--- src/rtl/sim_video_src.sv ---
// Simulation video source: AXI4-Stream master emitting raster frames of a
// {frame, y, x} test pattern, gated by a level-sensitive start input.
module sim_video_src #(
    parameter int DATA_WIDTH = 24,
    parameter int H_ACTIVE   = 16,
    parameter int V_ACTIVE   = 8,
    parameter int FRAME_GAP  = 4,
    parameter int NUM_FRAMES = 0
) (
    input  logic                  clk,
    input  logic                  rst,
    input  logic                  start,
    output logic                  vtvalid,
    output logic [DATA_WIDTH-1:0] vtdata,
    output logic                  vtlast,
    input  logic                  vtready
);

    localparam int XW    = (H_ACTIVE > 1) ? $clog2(H_ACTIVE) : 1;
    localparam int YW    = (V_ACTIVE > 1) ? $clog2(V_ACTIVE) : 1;
    localparam int GAP_W = (FRAME_GAP > 1) ? $clog2(FRAME_GAP) : 1;

    localparam logic [XW-1:0]    X_LAST   = XW'(H_ACTIVE - 1);
    localparam logic [YW-1:0]    Y_LAST   = YW'(V_ACTIVE - 1);
    localparam logic [GAP_W-1:0] GAP_LAST = GAP_W'(FRAME_GAP - 1);

    typedef enum logic [1:0] {
        S_IDLE,
        S_ACTIVE,
        S_GAP,
        S_DONE
    } state_e;

    state_e                  state_q, state_d;
    logic [XW-1:0]           x_q, x_d;
    logic [YW-1:0]           y_q, y_d;
    logic [15:0]             frame_q, frame_d;
    logic [15:0]             sent_q, sent_d;
    logic [GAP_W-1:0]        gap_q, gap_d;
    logic                    valid_q, valid_d;
    logic [DATA_WIDTH-1:0]   data_q, data_d;
    logic                    last_q, last_d;

    logic        fire;
    logic        frame_end;
    logic [15:0] sent_inc;
    logic        quota_hit;

    assign fire      = valid_q & vtready;
    assign frame_end = fire && (x_q == X_LAST) && (y_q == Y_LAST);
    assign sent_inc  = sent_q + 16'd1;
    assign quota_hit = (NUM_FRAMES != 0) && (sent_inc == 16'(NUM_FRAMES));

    assign vtvalid = valid_q;
    assign vtdata  = data_q;
    assign vtlast  = last_q;

    // State and datapath registers; reset aborts any frame in flight.
    always_ff @(posedge clk or posedge rst) begin
        if (rst) begin
            state_q <= S_IDLE;
            x_q     <= '0;
            y_q     <= '0;
            frame_q <= '0;
            sent_q  <= '0;
            gap_q   <= '0;
            valid_q <= 1'b0;
            data_q  <= '0;
            last_q  <= 1'b0;
        end else begin
            // NOTE: non-blocking so every register samples pre-edge values.
            state_q <= state_d;
            x_q     <= x_d;
            y_q     <= y_d;
            frame_q <= frame_d;
            sent_q  <= sent_d;
            gap_q   <= gap_d;
            valid_q <= valid_d;
            data_q  <= data_d;
            last_q  <= last_d;
        end
    end

    // Next-state selection; frames always finish before start is re-examined.
    always_comb begin
        // NOTE: default first so no path leaves state_d unassigned (no latch).
        state_d = state_q;
        unique case (state_q)
            S_IDLE: begin
                if (start) state_d = S_ACTIVE;
            end
            S_ACTIVE: begin
                if (frame_end) begin
                    if (quota_hit)          state_d = S_DONE;
                    else if (FRAME_GAP > 0) state_d = S_GAP;
                    else if (start)         state_d = S_ACTIVE;
                    else                    state_d = S_IDLE;
                end
            end
            S_GAP: begin
                if (gap_q == GAP_LAST) state_d = start ? S_ACTIVE : S_IDLE;
            end
            S_DONE: begin
                if (!start) state_d = S_IDLE;
            end
            default: state_d = S_IDLE;
        endcase
    end

    // Raster counters and the registered stream outputs for the next cycle.
    always_comb begin
        x_d     = x_q;
        y_d     = y_q;
        frame_d = frame_q;
        sent_d  = sent_q;
        gap_d   = '0;

        if (state_q == S_ACTIVE && fire) begin
            if (x_q == X_LAST) begin
                x_d = '0;
                if (y_q == Y_LAST) begin
                    y_d     = '0;
                    frame_d = frame_q + 16'd1;
                    sent_d  = sent_inc;
                end else begin
                    y_d = y_q + YW'(1);
                end
            end else begin
                x_d = x_q + XW'(1);
            end
        end

        if (state_q == S_GAP) gap_d = gap_q + GAP_W'(1);

        // A new session starts counting its frame quota from zero.
        if (state_d == S_IDLE) sent_d = '0;

        // Stalled beats keep the same x/y, so the presented pixel holds.
        valid_d = (state_d == S_ACTIVE);
        data_d  = '0;
        last_d  = 1'b0;
        if (valid_d) begin
            data_d = DATA_WIDTH'({frame_d[7:0], 8'(y_d), 8'(x_d)});
            last_d = (x_d == X_LAST);
        end
    end

endmodule

--- config.mk ---
export PLATFORM = ihp-sg13g2
export DESIGN_NAME = sim_video_src
export DESIGN_NICKNAME = d
export VERILOG_FILES = /design/src/rtl/sim_video_src.sv
export SDC_FILE = /design/constraint.sdc
export NUM_CORES = 1
export LEC_CHECK = 0
export ABC_CLOCK_PERIOD_IN_PS = 1150
export BUFFER_PORTS_ARGS = -buffer_cell sg13g2_buf_2
export CORE_UTILIZATION = 54
export CTS_CLUSTER_DIAMETER = 80
export DETAILED_ROUTE_END_ITERATION = 8
export PLACE_DENSITY_LB_ADDON = 0.12
export SETUP_SLACK_MARGIN = 0.3
export SLEW_MARGIN = 15
export SYNTH_ARGS = -nofsm -noshare
export SYNTH_HDL_FRONTEND = slang
export SYNTH_SLANG_ARGS = --single-unit
--- constraint.sdc ---
create_clock -name clk -period 1.15 [get_ports clk]
set_input_delay 0.23 -clock clk [delete_from_list [all_inputs] [get_ports clk]]
set_output_delay 0.23 -clock clk [all_outputs]
set_load 0.01 [all_outputs]
Word-level counts from Yosys, hierarchy flattened:

Index checks and enable logic that the tools add are counted.

* add/sub/neg operators: 4
* equal/unequal tests: 8
* mux-type cells: 17
* bitwise operators: 1
* reduce and logical (&&, ||, !) cells: 5

Operators with widths (number)
* $mux 24: 1
* $mux 8: 3
* $add 16x1->16 const B: 1
* $mux 2: 5
* $mux 3: 3
* $eq 4x4->1 const B: 2
* $mux 4: 2
* $pmux 2 s4: 1
* $eq 2x2->1 const B: 3
* $add 4x1->4 const B: 1
* $eq 2x1->1 const B: 2
* $add 3x1->3 const B: 1
* $eq 3x3->1 const B: 1
* $logic_and 1x1->1: 3
* $reduce_and 3->1: 1
* $add 2x1->2 const B: 1
* $logic_not 2->1: 1
* $mux 1: 2
* $and 1x1->1: 1

* register bits after elaboration: 53
* input port bits: 4
* output and inout port bits: 26
* logic and storage cells: 44

Depth between registers and ports, before layout:

Gate-level depths: netlist (run 1).

* depth after elaboration: 7
* gate-level depth with buffers: 6
* depth with buffers taken out: 5

Worst setup path after synthesis (run 1):

OpenSTA, ideal clock, no wires.

* path type: reg2reg
* from: register x_q[3]
* to: register frame_q[4]
* library setup time: 0.126 ns
* arrival time: 0.869 ns
* data required time: 1.024 ns
* slack: 0.155 ns
* cell stages (with the launch flop): 6
* path through: dfrbpq_1 -> nand4_1 -> or4_1 -> buf_4 -> nor2_1 -> xnor2_1

* word-level cells in the longest chain between the ends: 3

RTL lines
* start: declaration: line 35 `logic [XW-1:0] x_q, x_d;`
* start signal: assignment: line 62 `x_q <= '0;`
* start signal: assignment: line 73 `x_q <= x_d;`
* $eq 4x4->1: line 119 `if (x_q == X_LAST) begin`
* $mux 8: line 119
* $mux 8: line 118 `if (state_q == S_ACTIVE && fire) begin`
* net frame_d[4]: line 37 `logic [15:0] frame_q, frame_d;`
* end signal: assignment: line 75 `frame_q <= frame_d;`
* end: declaration: line 37

The timed path passes the listed nets, and every way through them passes these cells.
A chain may end at the register's enable or synchronous reset.

Final worst setup path (run 1):

* from: register x_q[3]
* to: register data_q[16] (netlist: vtdata[16])

* word-level cells in the longest chain between the ends: 7

RTL lines
* $eq 4x4->1: line 50 `assign frame_end = fire && (x_q == X_LAST) && (y_q == Y_LAST);`
* $logic_and 1x1->1 (2 in series): line 50
* $mux 2: line 93 `if (frame_end) begin`
* $pmux 2 s4: line 88 `unique case (state_q)`
* $eq 2x1->1: line 139 `valid_d = (state_d == S_ACTIVE);`
* net valid_d: line 40 `logic valid_q, valid_d;`
* $mux 24: line 142 `if (valid_d) begin`
* net data_d[16]: line 41 `logic [DATA_WIDTH-1:0] data_q, data_d;`
* end signal: assignment: line 79 `data_q <= data_d;`
* end: declaration: line 41

The timed path passes the listed nets, and every way through them passes these cells.

==> flow_metrics.tcl, run 1 <==
set metrics [dict create \
    antenna_left 0 \
    drv_fanout 0 \
    synth_area_leaders "dfrbpq_1 (66%), xnor2_1 (6.5%), and2_1 (4.1%)" \
    dieArea_sq_um 11100 \
    nNetsFinal 212 \
    die_h_um 106 \
    drv_cap 0 \
    vias 1173 \
    cts.path.max_buffers 2 \
    placed_area_sq_um 2990 \
    ys.flop_type "dfrbpq_1" \
    hold_viol_final 0 \
    synth.top_cell.area_share_pct 65.6 \
    clkPwrFrac_pct 17.9 \
    pin_count 30 \
    crit_path_max_incr_delay_ns 0.30 \
    regArea_sq_um 1780 \
    rsz0062_at_grt "true" \
    holdWs_ns 0.248 \
    multi_input_area_sq_um 867 \
    finalClockSkew_ns 0.00367 \
    dr.max_layer_used "Metal5" \
    yosysWarnings 1 \
    root_buffer "buf_4" \
    p_switching_uw 705 \
    grt_pass1_wl_um 7270 \
    p_sw_share_pct 20.6 \
    drive_gt1_share_pct 31.9 \
    fp.dieW_um 106 \
    combPwrFrac_pct 19.5 \
    cts_hold_buf 0 \
    port_buffers 20 \
    relSlewSlack_pct 91.7 \
    crit_cells 6 \
    wl_metal4_um 177 \
    synth.avg_cell_area_sq_um 20.8 \
    grt_remaining_overflow 0 \
    area_growth_pct 33.8 \
    antenna_found_initial 0 \
    synth_top_cells_by_count "dfrbpq_1 (36), and2_1 (12), xnor2_1 (12)" \
    dpl.hpwl_um 2980 \
    final_cell_area_sq_um 3600 \
    drt_first_pass_iters 4 \
    initial_core_util_pct 56.4 \
    grt_pass1_vias 1163 \
    worstSetupStartpointType "register" \
    synth_top_cell_by_area "dfrbpq_1" \
    gp_congestion 0.531 \
    grt_max_degree 9 \
    antenna_cells 0 \
    p_int_uw 2720 \
    min_period_ns 1.06 \
    htreeDepth 3 \
    ys_types 26 \
    grtUsageTotal_pct 6.09 \
    cts_tree "built" \
    critPathSlowestCell "or4_1" \
    path_buf_inv 2 \
    fmax_ghz 0.940 \
    cts.sinks 36 \
    nFillCells 197 \
    routedWlPerCell_um 22.5 \
    post-route-period-util_pct 92.5 \
    max_slew.worst_pin.slew_ns 0.209 \
    yosysMostFrequentCell "dfrbpq_1" \
    slew_viol_final 0 \
    clk_pin_slew_ns 0.04 \
    tapCellCount 0 \
    core_sq_um 4770 \
    worstSetupPathType "register to register" \
    clk_latency_ns 0.21 \
    hold_class "input pin to register" \
    viasPerCell 5.51 \
    ir_drop_v 0.00767 \
    holdPathStages 3 \
    drt_wl_total_um 4790 \
    synth_seq_area_share_pct 65.6 \
    endpoint_kind "register" \
    power_density_nw_per_um2 951 \
    r2r_cells 6 \
    drt_iter0_markers 53 \
    ys_ff_latch 36 \
    metal2_length_um 2630 \
    critical_path.top_delay_family "simple AND/OR/NAND/NOR gates" \
    setup_viol_count_final 0 \
    synth_area_sq_um 2690 \
    path_cells "nand4_1, or4_1, nand2_2, inv_4, buf_8, and2_1" \
    cp_data_arrival_time_ns 1.17 \
    tns_ns 0 \
    worst-path-max-fanout 6 \
    p_leak_uw 0.0984 \
    synth_cells 129 \
    numCtsBuffers 9 \
    status "completed" \
    crit_required_ns 1.25 \
    drc_errors 0 \
    dr_wl_metal3_um 1970 \
    utilization_pct 75.4 \
    pwr-share-seq_pct 62.6 \
    rows 18 \
]
## logic make-up after synthesis
family,count (synthesis),share of synthesized area [%]
XOR/XNOR,16,8.64
other,1,0.270
AO/OA/AOI/OAI,3,1.28
AND/OR/NAND/NOR,53,19.0
flip-flops,36,65.6
buffers and inverters,20,5.20
## worst reg2reg max path: stages, from the launching register on
cell and delay, ns:
dfrbpq_2 0.19, nand4_1 0.18, or4_1 0.30, nand2_2 0.09, inv_4 0.06, buf_8 0.08, and2_1 0.07
## power by group through the flow
stage,combinational (uW),clock (uW),sequential [uW]
floorplan,256,0,2180
global placement,460,0,2160
detailed placement,464,0,2160
CTS,592,619,2140
global route,748,675,2160
finish,669,611,2140
## area by class of cell
cell class                      count  area share, %
Clock inverter                      4          0.605
Timing Repair Buffer               70           18.0
Multi-Input combinational cell     72           24.1
Sequential cell                    36           49.5
Clock buffer                       12           4.24
Inverter                           10           1.72
Tie cell                            9           1.82
## through the flow
stage,power [uW],worst slack [ns],instances
after CTS,3350,0.142,198
after detailed placement,2620,0.0865,165
final,3420,0.0860,213
after global placement,2620,0.0783,165
after global routing,3580,0.0442,213
after floorplan,2430,0.171,137
## placed cells by master, fill, tap and decap left out
| cell type | Yosys | routed |
|---|---|---|
| and2_1 | 12 | 12 |
| or4_1 | 1 | 1 |
| inv_1 | 9 | 12 |
| nor3_2 | 0 | 3 |
| nor4_2 | 1 | 5 |
| dfrbpq_2 | 0 | 9 |
| buf_4 | 1 | 11 |
| nor2_2 | 0 | 5 |
| nor2_1 | 7 | 2 |
| nand3_1 | 3 | 3 |
| xor2_1 | 4 | 4 |
| a22oi_1 | 1 | 1 |
| nand2_1 | 8 | 6 |
| buf_8 | 0 | 5 |
| nand2b_1 | 3 | 3 |
| or3_1 | 1 | 1 |
| a221oi_1 | 1 | 1 |
| buf_1 | 9 | 42 |
| nand4_1 | 5 | 5 |
| nand3b_1 | 1 | 1 |
| o21ai_1 | 1 | 1 |
| buf_2 | 0 | 24 |
| nand2_2 | 1 | 3 |
| nand2b_2 | 1 | 1 |
| dfrbpq_1 | 36 | 27 |
| xnor2_1 | 12 | 12 |
| inv_2 | 0 | 1 |
| inv_4 | 1 | 1 |
| tielo | 1 | 9 |
| and3_1 | 2 | 2 |
## registers in the layout (all words and copies together), names as in the netlist
name and cells:
state_q 2, gap_q 2, vtlast 1, vtdata 15, frame_q 8, x_q 4, y_q 3, vtvalid 1
## what timing repair did
item,in CTS,in global routing
pin swaps,18,12
endpoints found under the setup margin,34,34
cloned,0,0
resized for setup,26,9
setup buffers,17,15
## layer usage
layer	global-route usage (%)	vias up
Metal1	-	600
Metal2	15.8	532
Metal3	9.40	37
Metal4	0	4
Metal5	0	-
## worst paths after layout
kind | slack (ns) | endpoint | startpoint
worst max register to register | 0.09 | vtdata[16]$_DFF_PP0_ | x_q[3]$_DFF_PP0_
max in group asynchronous | 0.59 | vtlast$_DFF_PP0_ | rst
worst min-delay path | 0.25 | state_q[0]$_DFF_PP0_ | start
worst max-delay path | 0.09 | vtdata[16]$_DFF_PP0_ | x_q[3]$_DFF_PP0_
min in group asynchronous | 0.28 | gap_q[1]$_DFF_PP0_ | rst
worst min register to register | 0.28 | gap_q[0]$_DFF_PP0_ | gap_q[0]$_DFF_PP0_
Note: power is estimated with default switching activity, not from simulation.
==> inputs of run 2 (changes only) <==
CTS_BUF_LIST = sg13g2_buf_8 sg13g2_buf_16   (was not set)
==> run 2 against run 1 <==
  * Power grew 9.3%
  * Clock skew decreased by 0.00093 ns
  * Utilization increased by 1.0 points
  * First-iteration DRC count up 7.5%
==> flow_metrics.tcl, run 2 (synthesized netlist as in run 1, its figures left out) <==
set metrics [dict create \
    numCtsBuffers 9 \
    layout_commonest_cell "buf_1" \
    post-route-period-util_pct 90.4 \
    dieArea_sq_um 11100 \
    post-place-cells 165 \
    antenna_found_initial 0 \
    clk_pin_slew_ns 0.03 \
    pre_cts_ws_ns 0.0865 \
    critPathSlowestCell "dfrbpq_1" \
    tapCellCount 0 \
    wl_metal4_um 227 \
    largest_reg_flops 15 \
    layout_common_cells "buf_1 (36), dfrbpq_1 (28), buf_2 (24), inv_1 (15), buf_8 (14)" \
    p_int_uw 2970 \
    r2r_slack_ns 0.11 \
    nNetsFinal 209 \
    relSlewSlack_pct 91.5 \
    r2r_end "vtdata[9]$_DFF_PP0_" \
    htreeDepth 3 \
    rows 18 \
    dr_wl_metal3_um 2010 \
    drt_first_pass_iters 4 \
    pwr-share-seq_pct 57.4 \
    worstHoldStart "gap_q[0]$_DFF_PP0_" \
    cts.sinks 36 \
    max_slew.worst_pin.slew_ns 0.213 \
    routedWlPerCell_um 23.1 \
    core_sq_um 4770 \
    antenna_left 0 \
    fp.dieW_um 106 \
    critical_path.top_delay_family "simple AND/OR/NAND/NOR gates" \
    grt_remaining_overflow 0 \
    power_density_nw_per_um2 1030 \
    metal2_length_um 2610 \
    drv_cap 0 \
    antenna_cells 0 \
    pin_count 30 \
    slew_viol_final 0 \
    grt_pass1_wl_um 7180 \
    worst-path-max-fanout 7 \
    p_switching_uw 765 \
    worstSetupStartpointType "register" \
    holdWs_ns 0.301 \
    p_sw_share_pct 20.5 \
    final_cells 210 \
    path_cells "nand2b_2, buf_8, buf_1, nor4_2, xor2_1, and2_1" \
    ir_drop_v 0.00549 \
    finalClockSkew_ns 0.00275 \
    setup_viol_count_final 0 \
    drt_iter0_markers 57 \
    worstSetupPathType "register to register" \
    viasPerCell 5.43 \
    fmax_ghz 0.962 \
    path_buf_inv 2 \
    r2r_cells 6 \
    cts_tree "built" \
    hold_viol_final 0 \
    grt_pass1_vias 1173 \
    min_period_ns 1.04 \
    tns_ns 0 \
    drv_fanout 0 \
    endpoint_kind "register" \
    drive_gt1_share_pct 31.4 \
    rsz0062_at_grt "true" \
    grt_max_degree 9 \
    combPwrFrac_pct 17.8 \
    die_h_um 106 \
    root_buffer "buf_8" \
    clkPwrFrac_pct 24.8 \
    cp_data_arrival_time_ns 1.09 \
    crit_required_ns 1.20 \
    gp_congestion 0.531 \
    crit_path_max_incr_delay_ns 0.17 \
    drc_errors 0 \
    port_buffers 20 \
    min_to "gap_q[0]$_DFF_PP0_" \
    dpl.hpwl_um 2980 \
    clk_latency_ns 0.16 \
    p_leak_uw 0.100 \
    cts.path.max_buffers 2 \
    cts_hold_buf 0 \
    initial_core_util_pct 56.4 \
    hold_class "register to register" \
    drt_wl_total_um 4860 \
    status "completed" \
    holdPathStages 1 \
    grtUsageTotal_pct 6.05 \
    fin_ws_ns 0.110 \
    area_growth_pct 35.7 \
    rr_startpoint "state_q[1]$_DFF_PP0_" \
    vias 1140 \
]
-- run 2: cell type report --
| class | count | area [sq um] |
|---|---|---|
| clock inverters | 7 | 38.1 |
| flip-flops and latches | 36 | 1780 |
| multi-input cells | 72 | 864 |
| fillers | 185 | 1120 |
| tie cells | 9 | 65.3 |
| repair buffers | 67 | 626 |
| clock buffers | 9 | 212 |
| inverters | 10 | 61.7 |
-- run 2: per-layer routing --
layer	vias to the layer above	GRT usage [%]	share of wire, %
Metal1	592	-	-
Metal2	518	15.8	54
Metal3	28	9.11	41
Metal4	2	0.177	4.7
Metal5	-	0	0
-- run 2: worst reg2reg max path: cells and delay by family, from the launching register on --
kind,cells,stage delay [ns]
and+or+nand+nor,3,0.40
buffers and inverters,2,0.19
DFF,1,0.17
xor gates and xnor gates,1,0.15
-- run 2: stage by stage --
step	power, uW	util [%]	cell area (sq um)
CTS	3640	72.5	3450
floorplan	2430	-	2760
detailed placement	2620	62.7	2990
global placement	2620	62.7	2990
finish	3740	76.4	3650
global route	3900	76.4	3650
-- run 2: worst max path at each step --
stage | depth (start not counted) | startpoint | to
2_1_floorplan | 5 | x_q[3]$_DFF_PP0_ | frame_q[4]$_DFF_PP0_
3_3_place_gp | 6 | y_q[1]$_DFF_PP0_ | vtdata[2]$_DFF_PP0_
3_5_place_dp | 6 | vtready | vtdata[10]$_DFF_PP0_
4_1_cts | 5 | x_q[3]$_DFF_PP0_ | frame_q[0]$_DFF_PP0_
6_report | 6 | state_q[1]$_DFF_PP0_ | vtdata[9]$_DFF_PP0_
5_1_grt | 6 | state_q[1]$_DFF_PP0_ | vtdata[9]$_DFF_PP0_
-- run 2: what timing repair did --
action	in CTS	in global routing
setup buffers	15	14
pin swaps	17	9
cloned	0	0
gates resized for setup	21	13
endpoints found under the setup margin	34	34
-- run 2: power groups by stage --
stage / Combinational [uW] / Sequential (uW) / Clock (uW)
6_report: 666 / 2150 / 926
5_1_grt: 742 / 2160 / 992
4_1_cts: 556 / 2140 / 941
3_5_place_dp: 464 / 2160 / 0
3_3_place_gp: 460 / 2160 / 0
2_1_floorplan: 256 / 2180 / 0
